[src/rtl/sevenseg_if.sv]
// Segment-display bus: datapath nibbles and blanking in, active-low segment/anode pins out.
interface sevenseg_if #(
  parameter int unsigned N_DIGITS = 2
);
  logic [4*N_DIGITS-1:0] digits;
  logic [N_DIGITS-1:0]   blank;
  logic [6:0]            segs;
  logic [N_DIGITS-1:0]   anodes;
  logic                  scan_done;

  modport master (output digits, blank, input segs, anodes, scan_done);
  modport slave  (input digits, blank, output segs, anodes, scan_done);
endinterface

[src/rtl/sevenseg_scan.sv]
// Time-multiplexed N-digit seven-segment driver with dead time and per-frame input snapshots.
// Define SEVENSEG_LZB_EN to enable leading-zero blanking.
module sevenseg_scan #(
  parameter int unsigned N_DIGITS       = 2,
  parameter int unsigned REFRESH_CYCLES = 48000,
  parameter int unsigned DEAD_CYCLES    = 16
) (
  input  logic       clk,
  input  logic       reset,
  sevenseg_if.slave  bus
);

  localparam int unsigned CntW = (REFRESH_CYCLES > 1) ? $clog2(REFRESH_CYCLES) : 1;
  localparam int unsigned IdxW = (N_DIGITS > 1) ? $clog2(N_DIGITS) : 1;
  localparam logic [CntW-1:0] CntMax   = CntW'(REFRESH_CYCLES - 1);
  localparam logic [CntW-1:0] DeadLast = CntW'(DEAD_CYCLES - 1);
  localparam logic [IdxW-1:0] IdxMax   = IdxW'(N_DIGITS - 1);

  typedef enum logic {StDead, StOn} phase_e;

  logic [CntW-1:0]       cnt_q, cnt_d;
  logic [IdxW-1:0]       idx_q, idx_d;
  phase_e                phase_q, phase_d;
  logic [4*N_DIGITS-1:0] snap_digits_q, snap_digits_d;
  logic [N_DIGITS-1:0]   snap_blank_q, snap_blank_d;
  logic [6:0]            segs_q, segs_d;
  logic [N_DIGITS-1:0]   anodes_q, anodes_d;
  logic                  scan_done_q, scan_done_d;
  logic [N_DIGITS-1:0]   lz_blank;
  logic [N_DIGITS-1:0]   eff_blank;
  logic [3:0]            nibble;

  function automatic logic [6:0] seg_decode(input logic [3:0] n);
    case (n)
      4'h0: seg_decode = 7'b1000000;
      4'h1: seg_decode = 7'b1111001;
      4'h2: seg_decode = 7'b0100100;
      4'h3: seg_decode = 7'b0110000;
      4'h4: seg_decode = 7'b0011001;
      4'h5: seg_decode = 7'b0010010;
      4'h6: seg_decode = 7'b0000010;
      4'h7: seg_decode = 7'b1111000;
      4'h8: seg_decode = 7'b0000000;
      4'h9: seg_decode = 7'b0010000;
      4'hA: seg_decode = 7'b0001000;
      4'hB: seg_decode = 7'b0000011;
      4'hC: seg_decode = 7'b1000110;
      4'hD: seg_decode = 7'b0100001;
      4'hE: seg_decode = 7'b0000110;
      default: seg_decode = 7'b0001110;
    endcase
  endfunction

  always_ff @(posedge clk) begin
    if (reset) begin
      cnt_q         <= '0;
      idx_q         <= '0;
      phase_q       <= StDead;
      snap_digits_q <= '0;
      snap_blank_q  <= '0;
      segs_q        <= 7'h7F;
      anodes_q      <= '1;
      scan_done_q   <= 1'b0;
    end else begin
      cnt_q         <= cnt_d;
      idx_q         <= idx_d;
      phase_q       <= phase_d;
      snap_digits_q <= snap_digits_d;
      snap_blank_q  <= snap_blank_d;
      segs_q        <= segs_d;
      anodes_q      <= anodes_d;
      scan_done_q   <= scan_done_d;
    end
  end

  always_comb begin
    cnt_d         = cnt_q + 1'b1;
    idx_d         = idx_q;
    scan_done_d   = 1'b0;
    snap_digits_d = snap_digits_q;
    snap_blank_d  = snap_blank_q;
    phase_d       = phase_q;
    if (cnt_q == CntMax) begin
      cnt_d = '0;
      if (idx_q == IdxMax) begin
        idx_d       = '0;
        scan_done_d = 1'b1;
      end else begin
        idx_d = idx_q + 1'b1;
      end
    end
    // Frame start: capture inputs so the whole scan shows one consistent value.
    if (cnt_q == '0 && idx_q == '0) begin
      snap_digits_d = bus.digits;
      snap_blank_d  = bus.blank;
    end
    unique case (phase_q)
      StDead: if (cnt_q == DeadLast) phase_d = StOn;
      StOn:   if (cnt_q == CntMax)   phase_d = StDead;
      default: phase_d = StDead;
    endcase
  end

`ifdef SEVENSEG_LZB_EN
  always_comb begin
    logic zero_above;
    lz_blank   = '0;
    zero_above = 1'b1;
    for (int i = N_DIGITS - 1; i >= 1; i--) begin
      zero_above  = zero_above & (snap_digits_d[4*i +: 4] == 4'h0);
      lz_blank[i] = zero_above;
    end
  end
`else
  assign lz_blank = '0;
`endif

  assign eff_blank = snap_blank_d | lz_blank;
  assign nibble    = snap_digits_d[{idx_d, 2'b00} +: 4];

  always_comb begin
    segs_d   = 7'h7F;
    anodes_d = '1;
    if (phase_d == StOn) begin
      segs_d = seg_decode(nibble);
      if (!eff_blank[idx_d]) anodes_d[idx_d] = 1'b0;
    end
  end

  assign bus.segs      = segs_q;
  assign bus.anodes    = anodes_q;
  assign bus.scan_done = scan_done_q;

endmodule

[src/flat_wrapper.sv]
// flat-port wrapper written by rule: the top's interface ports become plain ports
module sevenseg_scan_flat 
#(
  parameter int unsigned N_DIGITS       = 2,
  parameter int unsigned REFRESH_CYCLES = 48000,
  parameter int unsigned DEAD_CYCLES    = 16
)
  (clk, reset, bus_digits, bus_blank, bus_segs, bus_anodes, bus_scan_done);
  sevenseg_if #(.N_DIGITS(N_DIGITS)) bus_i ();
  input  logic clk;
  input  logic reset;
  input wire logic [$bits(bus_i.digits)-1:0] bus_digits;
  input wire logic [$bits(bus_i.blank)-1:0] bus_blank;
  output wire logic [$bits(bus_i.segs)-1:0] bus_segs;
  output wire logic [$bits(bus_i.anodes)-1:0] bus_anodes;
  output wire logic [$bits(bus_i.scan_done)-1:0] bus_scan_done;
  assign bus_i.digits = bus_digits;
  assign bus_i.blank = bus_blank;
  assign bus_segs = bus_i.segs;
  assign bus_anodes = bus_i.anodes;
  assign bus_scan_done = bus_i.scan_done;
  sevenseg_scan #(.N_DIGITS(N_DIGITS), .REFRESH_CYCLES(REFRESH_CYCLES), .DEAD_CYCLES(DEAD_CYCLES)) u_core (.clk(clk), .reset(reset), .bus(bus_i));
endmodule
[config.mk]
export PLATFORM = asap7
export DESIGN_NAME = sevenseg_scan_flat
export DESIGN_NICKNAME = d
export VERILOG_FILES = /design/src/rtl/sevenseg_if.sv /design/src/rtl/sevenseg_scan.sv /design/src/flat_wrapper.sv
export SDC_FILE = /design/constraint.sdc
export NUM_CORES = 1
export LEC_CHECK = 0
export ABC_AREA = 0
export ABC_CLOCK_PERIOD_IN_PS = 765
export BUFFER_PORTS_ARGS = -buffer_cell BUFx2_ASAP7_75t_R
export CAP_MARGIN = 15
export CORE_MARGIN = 3
export CORE_UTILIZATION = 45
export CORNER = TC
export CTS_CLUSTER_SIZE = 30
export DETAILED_ROUTE_END_ITERATION = 10
export GPL_TIMING_DRIVEN = 1
export PLACE_DENSITY_LB_ADDON = 0.3
export SKIP_CTS_REPAIR_TIMING = 1
export SLEW_MARGIN = 20
export SYNTH_ARGS = -nofsm -noshare
export SYNTH_HDL_FRONTEND = slang
export SYNTH_SLANG_ARGS = --single-unit
[constraint.sdc]
# times in ps, capacitances in fF
create_clock -name clk -period 765 [get_ports clk]
set_clock_uncertainty 5 [all_clocks]
set_input_delay 153 -clock clk [delete_from_list [all_inputs] [get_ports clk]]
set_output_delay 153 -clock clk [all_outputs]
set_load 0.5 [all_outputs]
# Word level (Yosys, flattened, before mapping)
# Memory sizes are Yosys's and may differ from the RTL's. A register that Yosys moved wholly into a read port is not among the register bits.
# Cells that the tools add are included.
[totals]
regBits = 31
mem_bits_ro = 112
in_bits = 12
out_inout_bits = 10
elab_cells = 39
memories = 1
[mem_list]
columns = ["name", "depth", "word_bits", "rd", "rd_ports_with_merged_regs", "write_ports", "line", "source"]
rows = [
  ["(name not given)", 16, 7, 1, 1, 0, "sevenseg_scan.sv:34", "case (n)"],
]
[classes]
add_sub_neg = 2
magnitude_cmp = 2
eq_ne = 2
shift = 1
mux = 12
bitwise_logic = 5
n_reduce_logical = 7
[ops]
columns = ["op", "count"]
rows = [
  ["$add A16 B1 Y16 const B", 1],
  ["$eq A16 B16 Y1 const B", 1],
  ["$eq A16 B4 Y1 const B", 1],
  ["$logic_not A16 Y1", 1],
  ["$mux W1", 8],
  ["$mux W8", 1],
  ["$shiftx A8 B4 Y4", 1],
  ["$reduce_or A2 Y1", 3],
  ["$not A1 Y1", 4],
  ["$reduce_or A3 Y1", 1],
  ["$logic_and A1 B1 Y1", 2],
  ["$lt A1 B2 Y1 const B", 1],
  ["$mux W2", 1],
  ["$not A2 Y2", 1],
  ["$pmux W1 S2", 1],
  ["$add A1 B1 Y1 const B", 1],
  ["$demux W1 S1", 1],
  ["$ge A1 B1 Y1 const B", 1],
]

# Depth between registers and ports, before layout
# Gate-level depths: netlist (run 1).
[logic_depth]
ltp_word = 8
mapped_depth = 11
depth_no_buf = 8

# Least setup slack after synthesis (run 1)
# No wires, ideal clock.
[synth_path]
path_type = "register -> register"
start = "register u_core.cnt_q[0]"
end = "register u_core.cnt_q[15]"
setup_time_ps = 17.3
arrival_time_ps = 362.6
required_ps = 742.7
setup_slack_ps = 380.1
path_stages_with_launch = 9
path_buffers = 0
synth_period_minus_slack_ps = 384.9
path_cell_list = "DFFHQNx1 OR4x2 OR2x2 OR3x1 OR2x2 OR3x1 OR3x1 XOR2x2 AND2x2"
[synth_between]
elab_chain_len = 2
word_cells_on_any_way = 3
classes_between = "add/sub: 1; eq/ne: 1; reduce/logical: 1"
[synth_lines]
columns = ["element", "line", "source"]
rows = [
  ["from (decl)", "sevenseg_scan.sv:21", "logic [CntW-1:0] cnt_q, cnt_d;"],
  ["from (signal assigned)", "sevenseg_scan.sv:65", "cnt_q <= cnt_d;"],
  ["branches (longest 2 deep; another with $add A16 B1 Y16)", "n/a", ""],
]
# Parallel ways; which one is timed is not known.
# A chain may end at the register's enable or synchronous reset.

# Worst setup path in the final report (run 1)
[layout_path]
start = "register u_core.cnt_q[7]"
end = "register u_core.segs_q[0] (netlist: u_core.bus.segs[0])"
[layout_between]
elab_chain_len = 5
word_cells_on_any_way = 12
classes_between = "eq/ne: 2; shift: 1; mux: 5; bitwise: 1; reduce/logical: 3"
[layout_lines]
columns = ["element", "line", "source"]
rows = [
  ["branches (longest 5 deep; another with $logic_not A16 Y1)", "n/a", ""],
  ["to (decl)", "sevenseg_scan.sv:26", "logic [6:0] segs_q, segs_d;"],
]
# Parallel ways; which one is timed is not known.

==> summary.md, run 1 <==
| Metric | Value |
|---|---|
| Post-Syn Area | `between 20 and 30 sq um` |
| Pwr Total | `between 0.1 and 0.15 mW` |
| Most frequent cells in the layout | `38 x DFFHQNx1, 26 x BUFx2, 23 x INVx1` |
| FP Rows | `28` |
| Post-synthesis cell type with the largest combined area | `DFFHQNx1` |
| Status | `finished, final reports clean` |
| CTS Buf Count | `5` |
| Post-synthesis xor/xnor area fraction | `roughly 2.8%` |
| Max_cap viols | `0` |
| Initial DRT Pass Iterations | `3` |
| Initial DRC count | `27` |
| Critical-path cell list | `AND3x1, AND5x1, NAND2x1, OR2x2, OA211x2, XOR2x2, OA211x2, OR3x1` |
| Largest family of logic cells by synthesized area | `simple AND/OR/NAND/NOR gates` |
| First-pass GRT wire length | `between 700 and 800 um` |
| # DRC | `0` |
| Max Transition Viols Final | `0` |
| Synth-to-layout area growth | `9.84%` |
| Adder-Cell Fraction of Synth Area | `0.461%` |
| IO Pins | `22` |
| Mapped Cells | `~220` |
| M2 Wirelength | `193 um` |
| Hold Path Class | `reg2reg` |
| Initial Util | `47.7%` |
| Routed length on M4 | `45 um` |
| Maximum VDD drop | `1.03 mV` |
| Post-DR wirelength/cell | `about 1.6 um` |
| CTS HTree Levels | `2` |
| Setup crit end | `u_core.bus.segs[0]$_SDFF_PP1_` |
| Launching point of the worst reg2reg path | `u_core.cnt_q[7]$_SDFF_PP0_` |
| Synth top area share | `between 30% and 40%` |
| Yosys warns | `1` |
| Critical Path Start Type | `flip-flop` |
| Avg Cell Area, Syn | `between 0.1 and 0.15 sq um` |
| Area fraction in compound gates after synthesis | `between 10% and 20%` |
| Final instance area | `roughly 31 sq um` |
| Root Driver | `BUFx2` |
| Cell count of the worst hold path | `2` |
| Crit. Startpoint | `u_core.cnt_q[7]$_SDFF_PP0_` |
| GPL Wtd Cong | `between 0.5 and 0.6` |
| Critical path type | `reg2reg` |
| Vias | `1861` |
| Buf+Inv Stages, Crit Path | `0` |
| Number of global-route vias before repair | `1687` |
| Most frequent CP cell | `OA211x2` |
| Yosys reg bits | `38` |
| Slew margin rel. | `about two thirds` |
| Endpoint class of the critical path | `flip-flop` |
| CP required | `roughly 800 ps` |
| Worst-case clock buffer depth | `2` |
| Final Hold Viols | `0` |
| Number of distinct library cells after synthesis | `31` |
| Crit Path Max Fanout | `13` |
| Core area | `~60 sq um` |
| R2R Setup Slk | `354 ps` |
| Largest net degree at the start of global routing | `16` |
| Min Tclk post-route | `411 ps` |
| Area taken by flip-flops and latches | `11.1 sq um` |
| Skew-Pair Late Insertion Delay | `between 50 and 60 ps` |
| Placed Area | `slightly above 30 sq um` |
| Number of port buffers | `21` |
| Full die area | `around 200 sq um` |
| Gr usage total | `~3%` |
| N_diodes | `0` |
| Top post-synthesis cells by area | `DFFHQNx1 39%, NAND2x1 6.5%, OA211x2 6.1%` |
| Most common cell after layout, fill and taps aside | `DFFHQNx1` |
| Simple logic cell fraction of the synthesized area | `around 34%` |
| Uppermost routed layer | `M5` |
| # setup viols final | `0` |
| Die X | `roughly 14 um` |
| Area of the multi-input gates | `approximately 15 sq um` |
| Tcrit/Tclk final | `around 54%` |
| Height of the die | `between 10 and 15 um` |
| Crit path largest cell delay | `approximately 81 ps` |
| Reg2reg path depth | `8` |
| Critical path depth | `8` |
| Clock sinks | `38` |
| CP max-delay cell | `DFFHQNx1` |
| WL M3 | `209 um` |
| Grt total ovfl | `0` |
| RSZ-0062 raised after global routing | `no` |
| DRT antenna net count | `0` |
| CP top delay family | `simple AND/OR/NAND/NOR gates` |
| TritonCTS clock tree | `built` |
| Worst EP arrival | `between 400 and 500 ps` |
| Reg clk slew, reported paths | `34 ps` |
| Final nets | `roughly 250` |
| Post-synthesis sequential area ratio | `around 39%` |
| Share of cells above drive strength 1 | `a little over a third` |
| Fmax | `about 2400 MHz` |
| HPWL after DPL | `between 300 and 400 um` |
| Synth Net Count | `between 200 and 250` |
| Pleak | `around 27 nW` |
| Measured slew at the worst slew-check pin | `107 ps` |
| Reg-to-Reg End | `u_core.bus.segs[0]$_SDFF_PP1_` |
| WL final | `around 480 um` |
| Setup TNS Final | `0 ps` |
| PwrDens | `3810 nW/um^2` |
| Vias per inst | `around 6.4` |
| Fillers | `about 330` |
==> area by class of cell <==
| cell class | count | area share [%] |
|---|---|---|
| well taps | 56 | 5.22 |
| repair buffers | 21 | 4.90 |
| multi-input cells | 148 | 49.4 |
| clock buffers | 6 | 1.54 |
| clock inverters | 1 | 0.233 |
| flip-flops and latches | 38 | 35.4 |
| inverters | 23 | 3.22 |
==> logic make-up (layout without fill, tap and decap cells) <==
kind of cell             count (synthesis)  in the layout
AND/OR/NAND/NOR                         98             98
AO/OA/AOI/OAI                           44             44
flip-flops                              38             38
buffers and inverters                   33             51
XOR/XNOR                                 5              5
adder cells (fa/ha/maj)                  1              1
==> layer usage <==
layer | GRT usage (%) | up-vias
M1 | - | 796
M2 | 6.42 | 975
M3 | 5.25 | 72
M4 | 1.62 | 18
M5 | 1.60 | 0
M6 | 0 | 0
M7 | 0 | -
==> sequential cells by signal, indices dropped and copies added (netlist names) <==
signal	cells
u_core.bus.scan_done	1
u_core.bus.anodes	2
u_core.phase_q	1
u_core.cnt_q	16
u_core.bus.segs	7
u_core.snap_digits_q	8
u_core.snap_blank_q	2
u_core.idx_q	1
==> worst min path at each step <==
stage | slack (ps) | endpoint | from
after CTS | 63 | u_core.cnt_q[3]$_SDFF_PP0_ | u_core.cnt_q[3]$_SDFF_PP0_
after global routing | 68 | u_core.cnt_q[3]$_SDFF_PP0_ | u_core.cnt_q[3]$_SDFF_PP0_
after global placement | 64 | u_core.cnt_q[3]$_SDFF_PP0_ | u_core.cnt_q[3]$_SDFF_PP0_
final | 63 | u_core.cnt_q[3]$_SDFF_PP0_ | u_core.cnt_q[3]$_SDFF_PP0_
after floorplan | 62 | u_core.cnt_q[3]$_SDFF_PP0_ | u_core.cnt_q[3]$_SDFF_PP0_
after detailed placement | 64 | u_core.cnt_q[3]$_SDFF_PP0_ | u_core.cnt_q[3]$_SDFF_PP0_
==> synthesized netlist by cell type (all sizes together) <==
cell    count
OR4         3
NOR2        7
NAND3       1
OA211      15
AND4        5
AND3       16
XNOR2       1
OAI21       5
AND5        4
OR5         2
OR3        14
DFFHQN     38
AO221       4
BUF        10
OR2         8
NOR3        3
OA21        7
AND2       14
AO21        9
AOI21       2
MAJ         1
XOR2        4
NAND2      21
INV        23
AOI22       2
==> through the flow <==
step                      util [%]  std cells  setup WS [ps]  hold WS (ps)
after floorplan                  -        219            380          61.7
after detailed placement      51.5        286            354          64.2
after global routing          52.4        293            342          68.1
after global placement        51.5        286            361          64.4
final                         52.4        293            354          63.0
after CTS                     52.4        293            355          63.3
==> worst register-to-register path: stages, from the launching register on <==
cell and delay [ps]:
DFFHQNx1 81, AND3x1 34, AND5x1 51, NAND2x1 46
OR2x2 40, OA211x2 56, XOR2x2 47, OA211x2 25
OR3x1 16
==> power breakdown <==
group | total, mW | leakage, nW | switching (mW) | internal (mW)
registers | 0.0631 | 8.35 | 0.00158 | 0.0615
clock network | 0.0287 | 0.554 | 0.0191 | 0.00959
logic | 0.0275 | 18.0 | 0.0138 | 0.0137
total | 0.119 | 26.9 | 0.0345 | 0.0847
Note: power is estimated with default switching activity, not from simulation.
==> run 2, diff against run 1 <==
--- a/config.mk
+++ b/config.mk
@@ -5,8 +5,8 @@
 export SDC_FILE = /design/constraint.sdc
 export NUM_CORES = 1
 export LEC_CHECK = 0
-export ABC_AREA = 0
-export ABC_CLOCK_PERIOD_IN_PS = 765
+export ABC_AREA = 1
+export ABC_CLOCK_PERIOD_IN_PS = 430
 export BUFFER_PORTS_ARGS = -buffer_cell BUFx2_ASAP7_75t_R
 export CAP_MARGIN = 15
 export CORE_MARGIN = 3
==> constraint.sdc (replaced) <==
# times in ps, capacitances in fF
create_clock -name clk -period 430 [get_ports clk]
set_clock_uncertainty 5 [all_clocks]
set_input_delay 86 -clock clk [delete_from_list [all_inputs] [get_ports clk]]
set_output_delay 86 -clock clk [all_outputs]
set_load 0.5 [all_outputs]
==> run 2 against run 1 <==
Effect of this change:
- clock power up 120%
- sequential share of layout area down 5.5 points
- first-iteration DRC count down 48%
- design area up 18%
- total power up 92%
- utilization up 1.1 points
- routed wire length up 11%
- combinational power up 100%
- maximum frequency up 4.5%
- sequential cell count unchanged
==> summary.md, run 2 <==
| Metric | Value |
|---|---|
| Hold Startpoint | `bus_digits[3] (was u_core.cnt_q[3]$_SDFF_PP0_)` |
| Root Driver | `BUFx2 (unchanged)` |
| Critical Path Start Type | `flip-flop (unchanged)` |
| TritonCTS clock tree | `built (unchanged)` |
| Clock sinks | `38 (unchanged)` |
| Post-Syn Area | `33.4 sq um (was 28.5 sq um)` |
| First-pass GRT wire length | `909 um (was 759 um)` |
| Vias | `2039 (was 1861)` |
| Pleak | `31.1 nW (was 26.9 nW)` |
| Worst-case clock buffer depth | `2 (unchanged)` |
| Vias per inst | `5.68 (was 6.35)` |
| CP required | `467 ps (was 804 ps)` |
| Post-DR wirelength/cell | `1.49 um (was 1.64 um)` |
| Maximum VDD drop | `1.69 mV (was 1.03 mV)` |
| Tcrit/Tclk final | `91.6% (was 53.8%)` |
| Avg Cell Area, Syn | `0.123 sq um (was 0.130 sq um)` |
| Most frequent CP cell | `NAND2x2 (was OA211x2)` |
| GPL Wtd Cong | `0.536 (was 0.519)` |
| Gr usage total | `3.23% (was 3.03%)` |
| Routed length on M4 | `30 um (was 45 um)` |
| Grt total ovfl | `0 (unchanged)` |
| Yosys warns | `1 (unchanged)` |
| Area taken by flip-flops and latches | `11.1 sq um (unchanged)` |
| Reg clk slew, reported paths | `35 ps (was 34 ps)` |
| GR Layer Usage M2 | `7.32% (was 6.42%)` |
| PwrDens | `6200 nW/um^2 (was 3810 nW/um^2)` |
| GRT Max-Usage Layer | `M2 (unchanged)` |
| Crit Path Max Fanout | `14 (was 13)` |
| Final Non-Filler Cells | `359 (was 293)` |
| Min Tclk post-route | `394 ps (was 411 ps)` |
| Number of distinct library cells after synthesis | `26 (was 31)` |
| Top post-synthesis cells by area | `DFFHQNx1 33%, NOR2x1 11%, NAND2x1 11% (was DFFHQNx1 39%, NAND2x1 6.5%, OA211x2 6.1%)` |
| FP Rows | `30 (was 28)` |
| Mapped Cells | `272 (was 219)` |
| WL M3 | `247 um (was 209 um)` |
| IO Pins | `22 (unchanged)` |
| Number of port buffers | `21 (unchanged)` |
| Full die area | `213 sq um (was 195 sq um)` |
| Most used DFF post-synth | `DFFHQNx1 (unchanged)` |
| Critical-path cell list | `NAND2x2, NOR2x2, NAND2x2, INVx5, NAND2x2, NAND2x1, OAI21x1, NAND2x1, NAND2x2, INVx2, AOI21x1, AOI21x1, NAND2x2 (was AND3x1, AND5x1, NAND2x1, OR2x2, OA211x2, XOR2x2, OA211x2, OR3x1)` |
| Cell count of the worst hold path | `3 (was 2)` |
| Max_cap viols | `0 (unchanged)` |
| Final Hold Viols | `0 (unchanged)` |
| M3 Resource Use GR | `6.03% (was 5.25%)` |
| Synth-to-layout area growth | `11.0% (was 9.84%)` |
| N_diodes | `0 (unchanged)` |
| Launching point of the worst reg2reg path | `u_core.cnt_q[9]$_SDFF_PP0_ (was u_core.cnt_q[7]$_SDFF_PP0_)` |
| Core area | `69.1 sq um (was 59.6 sq um)` |
| # DRC | `0 (unchanged)` |
| Yosys reg bits | `38 (unchanged)` |
| Synth top area share | `33.2% (was 38.9%)` |
| R2R Setup Slk | `36 ps (was 354 ps)` |
| Skew-Pair Late Insertion Delay | `53 ps (about the same)` |
| Setup TNS Final | `0 ps (unchanged)` |
| Placed Cells | `351 (was 286)` |
| Post-synthesis sequential area ratio | `33.2% (was 38.9%)` |
| WL final | `535 um (was 480 um)` |
| Initial DRC count | `14 (was 27)` |
| Height of the die | `14.6 um (was 14.0 um)` |
| Ys async rst share | `0% (unchanged)` |
| Endpoint class of the critical path | `flip-flop (unchanged)` |
| HPWL after DPL | `437 um (was 364 um)` |
| Number of global-route vias before repair | `1936 (was 1687)` |
| Largest Register | `u_core.cnt_q (unchanged)` |
| Hold Crit Endpoint | `u_core.snap_digits_q[3]$_SDFF_PP0_ (was u_core.cnt_q[3]$_SDFF_PP0_)` |
| Synth Net Count | `284 (was 231)` |
| M4 Usage GRT | `1.26% (was 1.62%)` |
| Status | `finished, final reports clean (unchanged)` |
| Measured slew at the worst slew-check pin | `87.6 ps (was 107 ps)` |
| Initial DRT Pass Iterations | `2 (was 3)` |
| Slew margin rel. | `72.6% (was 66.6%)` |
| CTS Buf Count | `5 (unchanged)` |
| Crit path largest cell delay | `80 ps (was 81 ps)` |
| Critical path type | `reg2reg (unchanged)` |
| Reg-to-Reg End | `u_core.bus.segs[3]$_SDFF_PP1_ (was u_core.bus.segs[0]$_SDFF_PP1_)` |
| Post-synthesis cell type with the largest combined area | `DFFHQNx1 (unchanged)` |
| CTS HTree Levels | `2 (unchanged)` |
| Reg2reg path depth | `13 (was 8)` |
| Most frequent cells after synthesis | `42 x NOR2x1, 41 x NAND2x1, 38 x DFFHQNx1, 35 x INVx1, 19 x OAI21x1 (was 38 x DFFHQNx1, 23 x INVx1, 21 x NAND2x1, 15 x AND3x1, 15 x OA211x2)` |
| M2 Wirelength | `241 um (was 193 um)` |
| Die X | `14.6 um (was 14.0 um)` |
| Initial Util | `48.3% (was 47.7%)` |
| Worst EP arrival | `431 ps (was 451 ps)` |
| Fillers | `362 (was 325)` |
| RSZ-0062 raised after global routing | `no (unchanged)` |
| Max Transition Viols Final | `0 (unchanged)` |
| Largest net degree at the start of global routing | `15 (was 16)` |
| Hold Path Class | `in2reg (was reg2reg)` |
| Area of the multi-input gates | `19.8 sq um (was 15.5 sq um)` |
| Max reg flops | `16 (unchanged)` |
| Final nets | `310 (was 249)` |
| DRT antenna net count | `0 (unchanged)` |
| Top-count cell post-synth | `NOR2x1 (was DFFHQNx1)` |
| Most common cell after layout, fill and taps aside | `NOR2x1 (was DFFHQNx1)` |
| CP max-delay cell | `DFFHQNx1 (unchanged)` |
| # setup viols final | `0 (unchanged)` |
| Share of cells above drive strength 1 | `27.1% (was 35.0%)` |
| Most frequent cells in the layout | `42 x NOR2x1, 41 x NAND2x1, 38 x DFFHQNx1 (was 38 x DFFHQNx1, 26 x BUFx2, 23 x INVx1)` |
| Fmax | `2540 MHz (was 2430 MHz)` |
run 2: cell type report:
type / count / share of cell area, %
multi-input cells: 190 / 53.6
flip-flops and latches: 38 / 29.9
inverters: 40 / 5.08
well taps: 60 / 4.73
repair buffers: 23 / 4.61
clock buffers: 8 / 2.05
run 2: kinds of logic (layout without fill, tap and decap cells):
kind of cell / count (synthesis) / after routing / share of synthesized area [%]
compound gates: 37 / 37 / 12.6
xor+xnor: 2 / 2 / 0.962
buf+inv: 44 / 71 / 7.30
flops: 38 / 38 / 33.2
simple gates: 151 / 151 / 45.9
run 2: stage by stage:
step / total power, mW / util, % / worst slack [ps] / area (sq um) / hold slack, ps
global placement: 0.171 / 52.5 / 46.5 / 36.3 / 58.9
detailed placement: 0.172 / 52.5 / 40.2 / 36.3 / 59.1
CTS: 0.231 / 53.6 / 38.1 / 37.0 / 45.6
finish: 0.229 / 53.6 / 36.2 / 37.0 / 47.0
global route: 0.237 / 53.6 / 21.5 / 37.0 / 43.3
floorplan: 0.167 / - / 71.6 / 33.4 / 57.5
run 2: worst max path at each step:
stage,to,slack (ps),depth (start not counted),startpoint
final,u_core.bus.segs[3]$_SDFF_PP1_,36,13,u_core.cnt_q[9]$_SDFF_PP0_
after global routing,u_core.bus.segs[1]$_SDFF_PP1_,22,13,u_core.cnt_q[7]$_SDFF_PP0_
after CTS,u_core.bus.segs[3]$_SDFF_PP1_,38,13,u_core.cnt_q[9]$_SDFF_PP0_
after detailed placement,u_core.bus.segs[3]$_SDFF_PP1_,40,13,u_core.cnt_q[9]$_SDFF_PP0_
after global placement,u_core.bus.segs[1]$_SDFF_PP1_,46,13,u_core.cnt_q[7]$_SDFF_PP0_
after floorplan,u_core.bus.segs[1]$_SDFF_PP1_,72,14,u_core.cnt_q[9]$_SDFF_PP0_
run 2: report_power, final:
part	internal (mW)	leakage [nW]	switching [mW]
combinational	0.0184	21.9	0.0375
clock	0.0280	0.853	0.0346
sequential	0.108	8.35	0.00238
total	0.155	31.1	0.0745
run 2: critical path: cells and delay by family (launching register included):
| family | cells | cell delay, ps |
|---|---|---|
| DFF | 1 | 80 |
| buffers and inverters | 2 | 38 |
| AOI/OAI and AO/OA | 3 | 60 |
| and+or+nand+nor | 8 | 193 |
run 2: layer usage:
metal	vias up	part of all wire [%]
M1	895	-
M2	1069	45
M3	57	46
M4	18	5.6
M5	0	2.8
M6	0	0
M7	-	0
==> run 3, diff against run 2 <==
--- a/config.mk
+++ b/config.mk
@@ -7,14 +7,15 @@
 export LEC_CHECK = 0
 export ABC_AREA = 1
 export ABC_CLOCK_PERIOD_IN_PS = 430
-export BUFFER_PORTS_ARGS = -buffer_cell BUFx2_ASAP7_75t_R
 export CAP_MARGIN = 15
 export CORE_MARGIN = 3
-export CORE_UTILIZATION = 45
+export CORE_UTILIZATION = 35
 export CORNER = TC
 export CTS_CLUSTER_SIZE = 30
 export DETAILED_ROUTE_END_ITERATION = 10
+export DONT_BUFFER_PORTS = 1
 export GPL_TIMING_DRIVEN = 1
+export HOLD_SLACK_MARGIN = 6.0
 export PLACE_DENSITY_LB_ADDON = 0.3
 export SKIP_CTS_REPAIR_TIMING = 1
 export SLEW_MARGIN = 20
==> run 3 against run 2 <==
Effect of this change:
- count of clock-buffer cells in the layout down 2
- combinational power down 5.5%
- utilization shrank 15 points
- sequential power hardly changed
- routed wire length increased by 0.37%
- sequential share of layout area rose by 1.2 points
- largest power group unchanged
- non-clock buffer count is 22 lower
- clock power fell by 13%
- via count is 6.9% lower
- worst hold slack got worse by 33 ps
- first-iteration DRC count rose by 50%
==> summary.md, run 3 (synthesis results as in run 2) <==
| Metric | Value |
|---|---|
| Status | `finished, final reports clean (unchanged)` |
| Critical Path Start Type | `flip-flop (unchanged)` |
| Slew margin rel. | `73.4% (was 72.6%)` |
| Max_cap viols | `0 (unchanged)` |
| Most frequent cells in the layout | `42 x NOR2x1, 41 x NAND2x1, 38 x DFFHQNx1 (unchanged)` |
| Fillers | `472 (was 362)` |
| HPWL after DPL | `443 um (was 437 um)` |
| Initial DRC count | `21 (was 14)` |
| Share of cells above drive strength 1 | `21.3% (was 27.1%)` |
| Placed Area | `34.9 sq um (was 36.3 sq um)` |
| Reg clk slew, reported paths | `39 ps (was 35 ps)` |
| Final Non-Filler Cells | `347 (was 359)` |
| Worst-case clock buffer depth | `2 (unchanged)` |
| PwrDens | `6130 nW/um^2 (was 6200 nW/um^2)` |
| Vias per inst | `5.47 (was 5.68)` |
| Min Tclk post-route | `396 ps (was 394 ps)` |
| M2 Wirelength | `250 um (was 241 um)` |
| Routed length on M4 | `41 um (was 30 um)` |
| IO Pins | `22 (unchanged)` |
| Number of global-route vias before repair | `1848 (was 1936)` |
| Fmax | `2530 MHz (was 2540 MHz)` |
| Skew-Pair Late Insertion Delay | `54 ps (was 53 ps)` |
| Core Util, Final | `38.7% (was 53.6%)` |
| Endpoint class of the critical path | `flip-flop (unchanged)` |
| Largest Register | `u_core.cnt_q (unchanged)` |
| Root Driver | `BUFx2 (unchanged)` |
| Grt total ovfl | `0 (unchanged)` |
| RSZ-0062 raised after global routing | `no (unchanged)` |
| # DRC | `0 (unchanged)` |
| Tcrit/Tclk final | `92.0% (was 91.6%)` |
| Initial Util | `36.3% (was 48.3%)` |
| CP required | `468 ps (was 467 ps)` |
| Synth-to-layout area growth | `6.60% (was 11.0%)` |
| Largest net degree at the start of global routing | `15 (unchanged)` |
| Pwr Total | `0.218 mW (was 0.229 mW)` |
| Final Hold Viols | `0 (unchanged)` |
| Setup TNS Final | `0 ps (unchanged)` |
| Final instance area | `35.6 sq um (was 37.0 sq um)` |
| Maximum VDD drop | `1.46 mV (was 1.69 mV)` |
| WL M3 | `223 um (was 247 um)` |
| Crit Path Max Fanout | `14 (unchanged)` |
| Max reg flops | `16 (unchanged)` |
| CTS Buf Count | `5 (unchanged)` |
| Clock sinks | `38 (unchanged)` |
| GPL Wtd Cong | `0.522 (was 0.536)` |
| FP Rows | `35 (was 30)` |
| Post-DR wirelength/cell | `1.55 um (was 1.49 um)` |
| WL final | `537 um (was 535 um)` |
| Most common cell after layout, fill and taps aside | `NOR2x1 (unchanged)` |
| DRT antenna net count | `0 (unchanged)` |
| Gr usage total | `2.78% (was 3.23%)` |
| Initial DRT Pass Iterations | `2 (unchanged)` |
| # setup viols final | `0 (unchanged)` |
| Vias | `1898 (was 2039)` |
| N_diodes | `0 (unchanged)` |
| Critical path type | `reg2reg (unchanged)` |
| Pleak | `28.5 nW (was 31.1 nW)` |
| Final nets | `288 (was 310)` |
| Placed Cells | `339 (was 351)` |
| Height of the die | `15.8 um (was 14.6 um)` |
| Max Transition Viols Final | `0 (unchanged)` |
| Core area | `91.9 sq um (was 69.1 sq um)` |
| TritonCTS clock tree | `built (unchanged)` |
| CTS HTree Levels | `2 (unchanged)` |
| Measured slew at the worst slew-check pin | `85.1 ps (was 87.6 ps)` |
| Full die area | `248 sq um (was 213 sq um)` |
| Number of port buffers | `0 (was 21)` |
| Hold Path Class | `in2reg (unchanged)` |
| Die X | `15.8 um (was 14.6 um)` |
| First-pass GRT wire length | `893 um (was 909 um)` |
| Worst EP arrival | `434 ps (was 431 ps)` |
run 3: cell count changes in the layout (fill, tap and decap cells not counted):
cell	before	now
BUFx10	1	0
BUFx2	27	5
BUFx3	2	1
INVx3	1	3
run 3: layout make-up:
| type | count | area (sq um) | share of cell area (%) |
|---|---|---|---|
| multi-input cells | 190 | 19.8 | 55.8 |
| flip-flops and latches | 38 | 11.1 | 31.2 |
| inverters | 40 | 1.88 | 5.29 |
| well taps | 70 | 2.04 | 5.74 |
| clock buffers | 6 | 0.481 | 1.35 |
| repair buffers | 1 | 0.0875 | 0.246 |
| clock inverters | 2 | 0.146 | 0.410 |
run 3: report_power, final:
group	total, mW	internal (mW)	switching [mW]
Combinational	0.0529	0.0171	0.0358
Sequential	0.111	0.108	0.00235
Clock	0.0542	0.0180	0.0362
Total	0.218	0.144	0.0743
run 3: worst max-delay path, stage by stage, from the launching register on:
cell      delay [ps]
DFFHQNx1          81
NAND2x2           27
NOR2x2            15
NAND2x2           32
INVx5             16
NAND2x2           40
NAND2x1           20
OAI21x1           16
NAND2x1           18
NAND2x2           26
INVx2             23
AOI21x1           24
AOI21x1           20
NAND2x2           14
run 3: through the flow:
step                worst slack, ps  hold slack [ps]
floorplan                      71.6             57.5
global placement               38.2             59.0
detailed placement             33.9             59.1
CTS                            32.7             13.8
global route                   12.2             9.44
finish                         34.5             14.3
run 3: metal layers:
layer	track usage, %	share of wire, %	vias up
M7	0	0	-
M6	0	0	0
M5	1.03	4.1	0
M4	1.36	7.6	19
M3	4.63	42	56
M2	6.63	47	972
M1	-	-	851
run 3: final timing paths:
check | start | slack [ps] | endpoint | cells past startpoint
max | u_core.cnt_q[15]$_SDFF_PP0_ | 34 | u_core.bus.segs[3]$_SDFF_PP1_ | 13
min reg2reg | u_core.snap_digits_q[4]$_SDFF_PP0_ | 57 | u_core.snap_digits_q[4]$_SDFF_PP0_ | 3
min | reset | 14 | u_core.snap_digits_q[6]$_SDFF_PP0_ | 1
max reg2reg | u_core.cnt_q[15]$_SDFF_PP0_ | 34 | u_core.bus.segs[3]$_SDFF_PP1_ | 13
